`src/rtl/universal_gate_unit.sv`:
```
// WIDTH-bit registered logic unit: eight bitwise functions built from a NAND cell,
// a one-deep valid/ready output register and a truth-table self-test sequencer.
module universal_gate_unit #(
   parameter int WIDTH = 8
) (
   input  logic             clk,
   input  logic             rst,
   input  logic             in_valid,
   output logic             in_ready,
   input  logic [WIDTH-1:0] a,
   input  logic [WIDTH-1:0] b,
   input  logic [2:0]       op,
   output logic             out_valid,
   input  logic             out_ready,
   output logic [WIDTH-1:0] y,
   output logic [2:0]       y_op,
   input  logic             bist_start,
   input  logic             bist_inject,
   output logic             bist_busy,
   output logic             bist_done,
   output logic             bist_pass
);

   typedef enum logic [1:0] {
      IDLE,
      RUN,
      CHECK
   } state_t;

   // Expected result bit indexed by {op, a, b}; one nibble per function, NAND in the low nibble.
   localparam logic [31:0] GOLD = 32'hC396_E817;

   state_t           state_q;
   logic [4:0]       k_q;
   logic             fail_q;
   logic             done_q;
   logic             pass_q;
   logic             cmpValid_q;
   logic [WIDTH-1:0] cmpRes_q;
   logic [WIDTH-1:0] cmpGold_q;

   logic             outValid_q, outValid_d;
   logic [WIDTH-1:0] y_q, y_d;
   logic [2:0]       yOp_q, yOp_d;

   logic             busy;
   logic             inReady;
   logic             transfer;
   logic             mismatch;
   logic [2:0]       opSel;
   logic [WIDTH-1:0] aSel, bSel;
   logic [WIDTH-1:0] result;
   logic [WIDTH-1:0] injMask;

   logic [WIDTH-1:0] notA, notB, nandAB, andAB, orAB, norAB;
   logic [WIDTH-1:0] xorN2, xorN3, xorAB, xnorAB, bufA;

   function automatic logic [WIDTH-1:0] nandCell(input logic [WIDTH-1:0] x, input logic [WIDTH-1:0] z);
      return ~(x & z);
   endfunction

   // The done cycle still counts as busy so the sequencer cannot be re-armed until it drops.
   assign busy      = (state_q != IDLE) || done_q;
   assign inReady   = !busy && (!outValid_q || out_ready);
   assign transfer  = in_valid && inReady;
   assign mismatch  = (cmpRes_q != cmpGold_q);

   assign opSel = busy ? k_q[4:2] : op;
   assign aSel  = busy ? {WIDTH{k_q[1]}} : a;
   assign bSel  = busy ? {WIDTH{k_q[0]}} : b;

   always_comb begin
      notA   = nandCell(aSel, aSel);
      notB   = nandCell(bSel, bSel);
      nandAB = nandCell(aSel, bSel);
      andAB  = nandCell(nandAB, nandAB);
      orAB   = nandCell(notA, notB);
      norAB  = nandCell(orAB, orAB);
      xorN2  = nandCell(aSel, nandAB);
      xorN3  = nandCell(bSel, nandAB);
      xorAB  = nandCell(xorN2, xorN3);
      xnorAB = nandCell(xorAB, xorAB);
      bufA   = nandCell(notA, notA);
      unique case (opSel)
         3'd0:    result = nandAB;
         3'd1:    result = norAB;
         3'd2:    result = andAB;
         3'd3:    result = orAB;
         3'd4:    result = xorAB;
         3'd5:    result = xnorAB;
         3'd6:    result = notA;
         default: result = bufA;
      endcase
   end

   always_comb begin
      injMask    = '0;
      injMask[0] = bist_inject;
   end

   // Self-test: each RUN cycle captures one vector and checks the one captured the cycle before.
   always_ff @(posedge clk or posedge rst) begin
      if (rst) begin
         state_q    <= IDLE;
         k_q        <= '0;
         fail_q     <= 1'b0;
         done_q     <= 1'b0;
         pass_q     <= 1'b0;
         cmpValid_q <= 1'b0;
         cmpRes_q   <= '0;
         cmpGold_q  <= '0;
      end else begin
         done_q <= 1'b0;
         unique case (state_q)
            IDLE: begin
               if (bist_start && !outValid_q && !done_q) begin
                  state_q    <= RUN;
                  k_q        <= '0;
                  fail_q     <= 1'b0;
                  pass_q     <= 1'b0;
                  cmpValid_q <= 1'b0;
               end
            end
            RUN: begin
               cmpRes_q   <= result ^ injMask;
               cmpGold_q  <= {WIDTH{GOLD[k_q]}};
               cmpValid_q <= 1'b1;
               if (cmpValid_q && mismatch) fail_q <= 1'b1;
               k_q <= k_q + 5'd1;
               if (k_q == 5'd31) state_q <= CHECK;
            end
            CHECK: begin
               done_q     <= 1'b1;
               pass_q     <= !(fail_q || mismatch);
               fail_q     <= fail_q || mismatch;
               cmpValid_q <= 1'b0;
               state_q    <= IDLE;
            end
            default: state_q <= IDLE;
         endcase
      end
   end

   always_comb begin
      outValid_d = outValid_q;
      y_d        = y_q;
      yOp_d      = yOp_q;
      if (transfer) begin
         outValid_d = 1'b1;
         y_d        = result;
         yOp_d      = opSel;
      end else if (out_ready) begin
         outValid_d = 1'b0;
      end
   end

   always_ff @(posedge clk or posedge rst) begin
      if (rst) begin
         outValid_q <= 1'b0;
         y_q        <= '0;
         yOp_q      <= '0;
      end else begin
         outValid_q <= outValid_d;
         y_q        <= y_d;
         yOp_q      <= yOp_d;
      end
   end

   assign in_ready  = inReady;
   assign out_valid = outValid_q;
   assign y         = y_q;
   assign y_op      = yOp_q;
   assign bist_busy = busy;
   assign bist_done = done_q;
   assign bist_pass = pass_q;

endmodule

```
`config.mk`:
```
export PLATFORM = asap7
export DESIGN_NAME = universal_gate_unit
export DESIGN_NICKNAME = d
export VERILOG_FILES = /design/src/rtl/universal_gate_unit.sv
export SDC_FILE = /design/constraint.sdc
export NUM_CORES = 1
export LEC_CHECK = 0
export BUFFER_PORTS_ARGS = -buffer_cell BUFx2_ASAP7_75t_R
export CORE_MARGIN = 1
export CORE_UTILIZATION = 30
export CORNER = WC
export DETAILED_ROUTE_END_ITERATION = 10
export MAX_ROUTING_LAYER = M5
export SETUP_SLACK_MARGIN = 50.0
export SYNTH_ARGS = -nofsm -noshare
export SYNTH_HDL_FRONTEND = slang
export SYNTH_SLANG_ARGS = --single-unit
```
`constraint.sdc`:
```
# times in ps, capacitances in fF
create_clock -name clk -period 660 [get_ports clk]
set_clock_uncertainty 10 [all_clocks]
set_input_delay 165 -clock clk [delete_from_list [all_inputs] [get_ports clk]]
set_output_delay 165 -clock clk [all_outputs]
set_load 2 [all_outputs]
```
# Word-level counts from Yosys, hierarchy flattened
# Memories as Yosys holds them, arrays and structs flattened. A register that Yosys moved wholly into a read port is not among the register bits.
# Index checks and enable logic that the tools add are counted.
# word_totals
register_bits	31
romBits	32
inputBits	25
output_inout_bits	16
wordCells	89
mem_count	1
# memory_table
name	depth	word_bits	rd	rd_clocked_by_memory_dff	write_ports	line	source
(name not given)	32	1	1	1	0	126	cmpGold_q <= {WIDTH{GOLD[k_q]}};
# classes
n_addsub	1
eq_ne	13
mux	17
bitwise	23
reduce_logical	24
# ops
operator	n
$and 8x8->8	11
$not 8->8	11
$pmux 8 s7	1
$mux 8	2
$pmux 5 s2	1
$eq 3x3->1 const B	3
$ne 8x8->1	1
$reduce_and 2->1	4
$reduce_bool 2->1	4
$xor 8x1->8	1
$eq 3x2->1 const B	2
$ne 2x2->1 const B	3
$pmux 1 s3	2
$add 5x1->5 const B	1
$eq 5x5->1 const B	1
$logic_and 1x1->1	5
$mux 1	5
$mux 5	1
$logic_not 1->1	4
$mux 2	2
$pmux 2 s2	1
$eq 3x1->1 const B	1
$logic_not 3->1	1
$logic_or 1x1->1	3
7 further kinds	7

# Logic depth before layout (Yosys ltp)
# Gate-level depths: netlist of the first run.
# depth
word_depth	13
mapped_depth	11
ltp_nobuf	7

# Worst setup path before layout of the first run
# Ideal clock, no wire load.
# synth_timing
path_kind	reg2reg
start	register done_q, in the netlist bist_done
end	register cmpRes_q[0]
setup_ps	34.4
arrival_time_ps	472.5
t_required_ps	615.6
path_slack_ps	143.0
path_stages_with_launch	11
period_less_slack_ps	517.0
path_cell_list	DFFASRHQNx1 BUFx6f AND3x1 BUFx6f INVx4 BUFx12f OA211x2 OR5x1 OA211x2 NAND3x1 AO31x2
# synth_between
elab_chain_cells	12
# synth_lines
element	line	source
from (decl)	36	logic done_q;
from (signal assigned)	107	done_q <= 1'b0;
from (signal assigned)	113	done_q <= 1'b0;
from (signal assigned)	133	done_q <= 1'b1;
$logic_or 1x1->1 *	63	assign busy = (state_q != IDLE) || done_q;
$mux 8, on equally long branches	69, 70	
$and 8x8->8	59	return ~(x & z);
$not 8->8	59	
$and 8x8->8	59	
$not 8->8	59	
$and 8x8->8	59	
$not 8->8	59	
$and 8x8->8	59	
$not 8->8	59	
$pmux 8 s7 *	84	unique case (opSel)
$xor 8x1->8 *	125	cmpRes_q <= result ^ injMask;
to (signal assigned)	125	
to (decl)	39	logic [WIDTH-1:0] cmpRes_q;
# Mark *: on every way between the ends. The rest lies on a longest branch, timed or not.
# A chain may end at the register's enable or synchronous reset.

# Final worst setup path of the first run
# layout_timing
start	register state_q[0]
end	output port in_ready
# layout_between
elab_chain_cells	4
# layout_lines
element	line	source
from (decl)	33	state_t state_q;
from (signal assigned)	104	state_q <= IDLE;
from (signal assigned)	117	state_q <= RUN;
from (signal assigned)	130	if (k_q == 5'd31) state_q <= CHECK;
$reduce_bool 2->1	63	
$logic_or 1x1->1	63	
$logic_not 1->1	64	assign inReady = !busy && (!outValid_q || out_ready);
$logic_and 1x1->1	64	
to (decl)	9	output logic in_ready,
# Every way passes these cells.

==> metrics.cfg, run 1 <==
[synth]
synth_comb_area_leader = compound AO/OA/AOI/OAI gates
synth_adder_area_share = 0
ys.flop_type = DFFASRHQNx1
seq_area_frac_synth = 0.314
synth_top_area_frac = 0.314
synth_xor_area_frac = 0.0332
post_synth_and_or_nand_nor_area_fraction = 0.187
synth_compound_area_frac = 0.362
netlist_top_cells_area = DFFASRHQNx1 31%, OA21x2 7.1%, OAI21x1 6.6%
synthCells = 306
syn-mean-instance-area_um2 = 0.126
yosys.area.top_type = DFFASRHQNx1
synthArstFlopShare = 1.00
ys.warnings.count = 1
ys_types = 33
syn_area_um2 = 38.7
ys_seq_elements = 32

[clocking]
clk_pin_slew_ps = 32
cts-hold-fix-buffers = 0
h-tree-depth = 2
clk_latency_ps = 80
cts_root_buffer = BUFx4
tritoncts = built
cts_buffers = 5
cts_sinks = 32
clk_path_buf_depth = 2

[critical_path]
cp.depth = 4
arrival_ps = 414
timing.rr.end = y[4]
critical_path.max_stage_delay_ps = 123
worst_setup_path_start_kind = register
reg2reg_from = state_q[0]
crit_path_frequent_cell = BUFx2
crit_start = state_q[0]
crit_family = flip-flops
reg2reg_depth = 7
crit_type = register to output pin
path_max_fanout = 9
ff2ff_setup_slack_ps = 84
path_cells = AND3x1, BUFx2, OA21x2, BUFx2
worst_setup_path_end_kind = output pin
worstPathRequired_ps = 485
crit_buf_inv = 2
cp_slowest_cell = DFFASRHQNx1

[pwr]
power.total_uw = 474
pwr-share-clk = 0.070
p_int_uw = 267
pwr-share-seq = 0.203
p_per_area_nw_per_um2 = 10500
power_switching_uw = 207
pwr-share-comb = 0.727
p_sw_frac = 0.436
peakVddDrop_v = 0.00256
power.leakage_uw = 0.414

[sta]
tns_ps = 0
setup_viol = 0
hold_violations = 0
period_share = 0.893
tightest_slew_ps = 218
maxSlewHeadroom = 0.318
layout_min_cycle_time_ps = 589
rsz0062_at_grt = no
drv_slew = 0
max_freq_mhz = 1700

[hold_path]
hold_start = bist_pass
hp-class = register to register
hold_depth = 1
min_to = bist_pass

[routing]
ant_nets = 0
wl_um = 828
wire_per_inst_um = 1.82
firstDrtPassIters = 3
drcViolationCount = 0
via_count = 2968
via_per_inst = 6.51
drt-initial-drc-count = 81

[layout]
diodes = 0
regArea_um2 = 12.1
drive_gt1_frac = 0.364
nets = 398
syn_to_final_growth_pct = 16.3
multi_input_area_um2 = 22.5
fillers = 651

[floorplanning]
dieArea_um2 = 178
io_pins = 41
die_y_um = 13.4
core-area_um2 = 125
row_count = 41
start_util = 0.309
fp.dieW_um = 13.4

[grt]
track_usage = 0.0746
grt_max_degree = 39
grt_pass1_vias = 2706
grt_pass1_wl_mm = 1.34
gr-total-overflow = 0

[placement]
hpwlAfterDp_um = 638
io_buffer_count = 40
gp_congestion = 0.600

[outcome]
outcome = complete, no violations

[run]
maxCapViolCount = 0

## synth_stat cells (all sizes together), types with 3 or more instances
master      n
OA211      15
OA21       27
NAND2      13
AND4        7
INV        44
NOR2        4
AO21       19
AO32        7
AO31        3
OA22        5
OR4         7
AND3       13
BUF        21
XNOR2       6
OR2        12
DFFASRHQN  32
OAI21      22
AOI21      16
AND2        4
OR3        16
## state kept, by name (all words and copies together) (netlist names)
signal,count
bist_done,1
bist_pass,1
cmpGold_q,1
cmpRes_q,8
cmpValid_q,1
fail_q,1
k_q,5
out_valid,1
state_q,2
y,8
y_op,3
## stage by stage
step / hold WS [ps] / cell area (um^2) / instances / util / setup slack (ps)
after floorplan: 69.0 / 40.0 / 337 / - / 143
after global placement: 72.2 / 44.0 / 447 / 0.352 / 89.4
after detailed placement: 73.5 / 44.0 / 447 / 0.352 / 79.4
after CTS: 73.3 / 44.9 / 455 / 0.359 / 58.5
after global routing: 75.5 / 45.0 / 456 / 0.360 / 53.3
final: 71.7 / 45.0 / 456 / 0.360 / 70.6
## layout make-up
type | instances | share of cell area
clock buffers | 6 | 0.0159
clock inverters | 2 | 0.00357
inverters | 44 | 0.0441
multi-input cells | 208 | 0.501
flip-flops and latches | 32 | 0.270
well taps | 82 | 0.0532
tie cells | 32 | 0.0311
repair buffers | 50 | 0.0814
## kinds of logic after synthesis
logic type	Yosys count
AO/OA/AOI/OAI	121
XOR/XNOR	8
buffers and inverters	65
flip-flops	32
other	1
AND/OR/NAND/NOR	79
## cell usage in the layout (no fill, tap or decap)
| master | netlist | final |
|---|---|---|
| OA211x2 | 15 | 15 |
| AO21x1 | 19 | 19 |
| OR5x1 | 2 | 2 |
| INVx1 | 43 | 42 |
| AO32x1 | 7 | 7 |
| AND4x1 | 7 | 7 |
| TIEHIx1 | 1 | 32 |
| AO31x2 | 3 | 3 |
| BUFx3 | 5 | 1 |
| AO221x1 | 2 | 2 |
| AOI22x1 | 1 | 1 |
| NOR2x1 | 4 | 4 |
| OA21x2 | 27 | 27 |
| OR2x2 | 12 | 12 |
| AO211x2 | 2 | 2 |
| XOR2x2 | 2 | 2 |
| INVx4 | 1 | 2 |
| AND3x1 | 13 | 13 |
| OR3x1 | 16 | 16 |
| INVx2 | 0 | 1 |
| DFFASRHQNx1 | 32 | 32 |
| AND2x2 | 4 | 4 |
| NAND2x1 | 13 | 13 |
| BUFx10 | 0 | 1 |
| INVx3 | 0 | 1 |
| OA22x2 | 5 | 5 |
| AO22x1 | 2 | 2 |
| OAI21x1 | 22 | 22 |
| NAND3x1 | 1 | 1 |
| OR4x1 | 7 | 7 |
| BUFx2 | 12 | 49 |
| AOI21x1 | 16 | 16 |
| BUFx4 | 0 | 5 |
| XNOR2x2 | 6 | 6 |
## worst max-delay path by stage
stage                              to
final                        in_ready
after global routing         in_ready
after CTS                    in_ready
after detailed placement  cmpRes_q[4]
after global placement    cmpRes_q[4]
after floorplan           cmpRes_q[0]
## power by group through the flow
stage	registers, uW	logic [uW]	clock network [uW]
6_report	96.3	345	33.1
5_1_grt	97.9	362	35.6
4_1_cts	96.7	344	33.9
3_5_place_dp	97.8	344	0
3_3_place_gp	97.8	341	0
2_1_floorplan	94.0	315	0
## repair_timing
item                                    CTS  global route
endpoints found under the setup margin    0             1
setup buffers                             0             1
gates resized for setup                   0             0
endpoints found under the hold margin     0             0
## routing by layer
| layer | routed length [um] | up-vias | part of all wire | global-route usage |
|---|---|---|---|---|
| M7 | 0 | - | 0 | - |
| M2 | 369 | 1634 | 0.45 | 0.137 |
| M6 | 0 | 0 | 0 | - |
| M5 | 29 | 0 | 0.035 | 0.0199 |
| M4 | 38 | 31 | 0.046 | 0.0134 |
| M3 | 391 | 119 | 0.47 | 0.109 |
| M1 | - | 1184 | - | - |
Power figures use the tool's default switching activity.
==> inputs of run 2 (changes only) <==
--- a/config.mk
+++ b/config.mk
@@ -7,10 +7,11 @@
 export LEC_CHECK = 0
 export BUFFER_PORTS_ARGS = -buffer_cell BUFx2_ASAP7_75t_R
 export CORE_MARGIN = 1
-export CORE_UTILIZATION = 30
+export CORE_UTILIZATION = 59
 export CORNER = WC
 export DETAILED_ROUTE_END_ITERATION = 10
 export MAX_ROUTING_LAYER = M5
+export PLACE_DENSITY = 0.83
 export SETUP_SLACK_MARGIN = 50.0
 export SYNTH_ARGS = -nofsm -noshare
 export SYNTH_HDL_FRONTEND = slang
==> metrics.cfg, run 2 (synthesis results as in run 1) <==
[outcome]
outcome = complete, no violations

[layout]
diodes = 0  ; unchanged
nets = 397  ; -0.25%
syn_to_final_growth_pct = 14.0
utilization = 0.699  ; +0.339
final_common_cell = BUFx2
drive_gt1_frac = 0.362  ; -0.00171
final_cell_mix = 53 x BUFx2, 42 x INVx1, 32 x DFFASRHQNx1, 32 x TIEHIx1, 27 x OA21x2

[clocking]
cts-hold-fix-buffers = 0  ; unchanged
clk_pin_slew_ps = 53  ; +21 ps
post-cts-setup-buffer-count = 0  ; unchanged
clk_latency_ps = 77  ; -3 ps
cts_sinks = 32  ; unchanged
h-tree-depth = 2  ; unchanged
tritoncts = built
cts_resized = 0  ; unchanged
clk_path_buf_depth = 2  ; unchanged
cts_buffers = 5  ; unchanged
cts_root_buffer = BUFx2

[pwr]
power.leakage_uw = 0.409  ; -1.2%
p_per_area_nw_per_um2 = 10600  ; +0.70%
peakVddDrop_v = 0.00320  ; +25%

[grt]
grt_pass1_vias = 2721  ; +0.55%
track_usage = 0.118  ; +0.0439
gr-total-overflow = 0  ; unchanged
grt_pass1_wl_mm = 1.21  ; -9.7%
grt_max_degree = 39  ; unchanged

[sta]
hold_violations = 0  ; unchanged
layout_min_cycle_time_ps = 549  ; -40.1 ps
rsz0062_at_grt = no
maxSlewHeadroom = 0.348  ; +0.0298
period_share = 0.832  ; -0.0608
max_freq_mhz = 1820  ; +7.3%
tns_ps = 0  ; unchanged
setup_viol = 0  ; unchanged
tightest_slew_ps = 209  ; -9.54 ps
drv_slew = 0  ; unchanged

[floorplanning]
start_util = 0.614  ; +0.304
core-area_um2 = 63.0  ; -50%
io_pins = 41  ; unchanged
row_count = 29  ; -29%
fp.dieW_um = 10.1  ; -24%
dieArea_um2 = 102  ; -43%
die_y_um = 10.1  ; -24%

[placement]
gp_congestion = 0.568  ; -5.2%
io_buffer_count = 40  ; unchanged
hpwlAfterDp_um = 573  ; -10%

[critical_path]
worst_setup_path_start_kind = register
worstPathRequired_ps = 485  ; about the same
crit_type = register to output pin
path_max_fanout = 9  ; unchanged
worst_setup_path_end_kind = output pin
arrival_ps = 374  ; -40 ps

[run]
maxCapViolCount = 0  ; unchanged

[routing]
dr_wl_m4_um = 71  ; +87%
m2Wirelength_um = 298  ; -19%
drt-initial-drc-count = 82  ; +1.2%
wl_um = 718  ; -13%
drcViolationCount = 0  ; unchanged
wl_m3_um = 328  ; -16%
firstDrtPassIters = 3  ; unchanged
via_per_inst = 6.94  ; +6.7%
ant_nets = 0  ; unchanged
via_count = 2993  ; +0.84%
wire_per_inst_um = 1.67  ; -8.3%

[hold_path]
hp-class = register to register

[run 2: critical path, stage by stage, from the launching register on]
cell         delay [ps]
DFFASRHQNx1          98
AND3x1               57
BUFx2                54
OA21x2               50
BUFx2                38
[run 2: path summary, 6_finish.rpt]
path                       slack, ps  cells after the start       start     endpoint
setup reg to reg                 118                      8  state_q[1]         y[7]
hold reg to reg                   72                      1   bist_pass    bist_pass
hold / removal                    72                      1   bist_pass    bist_pass
setup / recovery                 111                      4  state_q[1]     in_ready
min in group asynchronous        121                      2         rst  cmpRes_q[6]
max in group asynchronous        465                      2         rst         y[3]
[run 2: area by class of cell]
cell class | count | area [um^2]
Clock buffer | 6 | 0.569
Clock inverter | 2 | 0.160
Fill cell | 374 | 18.9
Inverter | 44 | 1.98
Multi-Input combinational cell | 208 | 22.5
Sequential cell | 32 | 12.1
Tap cell | 58 | 1.69
Tie cell | 32 | 1.40
Timing Repair Buffer | 49 | 3.59
[run 2: power by group]
group / leakage [uW] / total [uW] / internal [uW] / switching (uW)
combinational: 0.317 / 345 / 171 / 173
clock: 0.0114 / 28.2 / 12.2 / 16.0
sequential: 0.0807 / 94.9 / 78.1 / 16.7
total: 0.409 / 468 / 262 / 206
[run 2: layer usage]
metal | share of wire | up-vias | global-route usage
M7 | 0 | - | -
M6 | 0 | 0 | -
M5 | 0.028 | 0 | 0.0249
M4 | 0.099 | 19 | 0.0235
M3 | 0.46 | 199 | 0.167
M1 | - | 1182 | -
M2 | 0.42 | 1593 | 0.231
[run 2: stage by stage]
stage | instance area (um^2) | hold WS [ps] | total power, uW | setup WS [ps] | instances
finish | 44.1 | 71.7 | 468 | 111 | 431
global route | 44.1 | 74.0 | 486 | 94.8 | 431
CTS | 44.1 | 72.0 | 466 | 109 | 431
detailed placement | 43.3 | 73.3 | 438 | 102 | 423
global placement | 43.3 | 73.4 | 433 | 106 | 423
floorplan | 40.0 | 69.0 | 409 | 143 | 337
==> inputs of run 3 (changes only) <==
==> constraint.sdc (replaced) <==
# times in ps, capacitances in fF
create_clock -name clk -period 570 [get_ports clk]
set_clock_uncertainty 10 [all_clocks]
set_input_delay 142.5 -clock clk [delete_from_list [all_inputs] [get_ports clk]]
set_output_delay 142.5 -clock clk [all_outputs]
set_load 2 [all_outputs]
==> metrics.cfg, run 3 (synthesis results as in run 1) <==
[routing]
via_count = 3022  ; +0.97%
firstDrtPassIters = 3  ; unchanged
wire_per_inst_um = 1.67  ; +0.18%
drt-initial-drc-count = 69  ; -16%
via_per_inst = 6.95  ; about the same
highest_layer = M5
wl_m3_um = 340  ; +3.7%
dr_wl_m4_um = 71  ; unchanged
m2Wirelength_um = 296  ; -0.67%
wl_um = 726  ; +1.1%
drcViolationCount = 0  ; unchanged
ant_nets = 0  ; unchanged

[sta]
whs_ps = 62.7  ; -9.01 ps
layout_min_cycle_time_ps = 508
maxSlewHeadroom = 0.342  ; -0.00584
period_share = 0.892
setup_viol = 0  ; unchanged
fin_ws_ps = 61.7  ; -49.0 ps
max_freq_mhz = 1970
tightest_slew_ps = 210  ; +1.87 ps
hold_violations = 0  ; unchanged
tns_ps = 0  ; unchanged
rsz0062_at_grt = yes
drv_slew = 0  ; unchanged

[critical_path]
arrival_ps = 568  ; +194 ps
crit_start = state_q[0]
ff2ff_setup_slack_ps = 62  ; -56 ps
crit_end = y[7]
worst_setup_path_end_kind = register
reg2reg_from = state_q[0]
worstPathRequired_ps = 630  ; +145 ps
timing.rr.end = y[7]
worst_setup_path_start_kind = register
crit_type = register to register
path_max_fanout = 12  ; +3
reg2reg_depth = 8  ; unchanged

[hold_path]
hp-class = primary input to register

[pwr]
peakVddDrop_v = 0.00393  ; +23%
p_per_area_nw_per_um2 = 12300  ; +15%
power.leakage_uw = 0.421  ; +3.0%
power.total_uw = 547  ; +17%

[floorplanning]
dieArea_um2 = 102  ; unchanged
die_y_um = 10.1  ; unchanged
io_pins = 41  ; unchanged
fp.dieW_um = 10.1  ; unchanged
start_util = 0.614  ; unchanged
core-area_um2 = 63.0  ; unchanged
row_count = 29  ; unchanged

[outcome]
outcome = complete, no violations

[layout]
final_cell_mix = 53 x BUFx2, 42 x INVx1, 32 x DFFASRHQNx1, 32 x TIEHIx1, 27 x OA21x2
nets = 401  ; +1.0%
syn_to_final_growth_pct = 15.3
fillers = 380  ; +1.6%
diodes = 0  ; unchanged
drive_gt1_frac = 0.374  ; +0.0121
final_common_cell = BUFx2

[clocking]
post-cts-setup-buffer-count = 0  ; unchanged
clk_path_buf_depth = 2  ; unchanged
cts-hold-fix-buffers = 0  ; unchanged
cts_sinks = 32  ; unchanged
clk_latency_ps = 75  ; -2 ps
clk_pin_slew_ps = 49  ; -4 ps
tritoncts = built
cts_buffers = 5  ; unchanged
cts_root_buffer = BUFx2
h-tree-depth = 2  ; unchanged

[grt]
gr-total-overflow = 0  ; unchanged
grt_pass1_wl_mm = 1.24  ; +2.7%
grt_max_degree = 33  ; -15%
grt_pass1_vias = 2720  ; -0.037%
track_usage = 0.120  ; +0.00191

[placement]
io_buffer_count = 40  ; unchanged
pre_cts_ws_ps = 39.2  ; -63.0 ps
hpwlAfterDp_um = 581  ; +1.5%
gp_congestion = 0.560  ; -1.5%

[run]
maxCapViolCount = 0  ; unchanged

==> run 3: cell type report <==
class	instances	area (um^2)	area share
Tie cell	32	1.40	0.0314
Sequential cell	32	12.1	0.272
Tap cell	58	1.69	0.0379
Timing Repair Buffer	53	3.99	0.0896
Clock inverter	2	0.160	0.00360
Inverter	44	1.98	0.0445
Clock buffer	6	0.569	0.0127
Multi-Input combinational cell	208	22.7	0.508
==> run 3: power by group <==
group          switching [uW]  leakage [uW]  internal, uW  total [uW]
Sequential               19.5        0.0807          90.5         110
Clock                    18.4        0.0114          14.1        32.5
Combinational             201         0.329           203         404
==> run 3: critical path, stage by stage, from the launching register on <==
cell and delay (ps):
DFFASRHQNx1 99, BUFx2 63, AO31x2 54, BUFx3 53
OAI21x1 42, OA211x2 59, AO21x1 33, AO32x1 45
OA22x2 40
==> run 3: layer usage <==
metal | vias up | track usage
M1 | 1190 | -
M2 | 1630 | 0.233
M3 | 180 | 0.177
M4 | 22 | 0.0223
M5 | 0 | 0.0190
M6 | 0 | -
M7 | - | -
==> run 3: repair_timing <==
item / CTS / global route
endpoints found under the setup margin: 15 / 15
endpoints found under the hold margin: 0 / 0
resized for setup: 3 / 5
==> run 3: through the flow <==
| step | instances | utilization | cell area (um^2) |
|---|---|---|---|
| 2_1_floorplan | 337 | - | 40.0 |
| 3_3_place_gp | 427 | 0.693 | 43.7 |
| 3_5_place_dp | 427 | 0.693 | 43.7 |
| 4_1_cts | 435 | 0.705 | 44.4 |
| 5_1_grt | 435 | 0.708 | 44.6 |
| 6_report | 435 | 0.708 | 44.6 |
==> run 3: worst min path at each step <==
stage / startpoint / endpoint / slack [ps] / cells past startpoint
2_1_floorplan: bist_pass / bist_pass / 69 / 1
3_3_place_gp: bist_pass / bist_pass / 73 / 1
3_5_place_dp: y[3] / y[3] / 74 / 1
4_1_cts: out_ready / out_valid / 61 / 2
5_1_grt: out_ready / out_valid / 58 / 2
6_report: out_ready / out_valid / 63 / 2
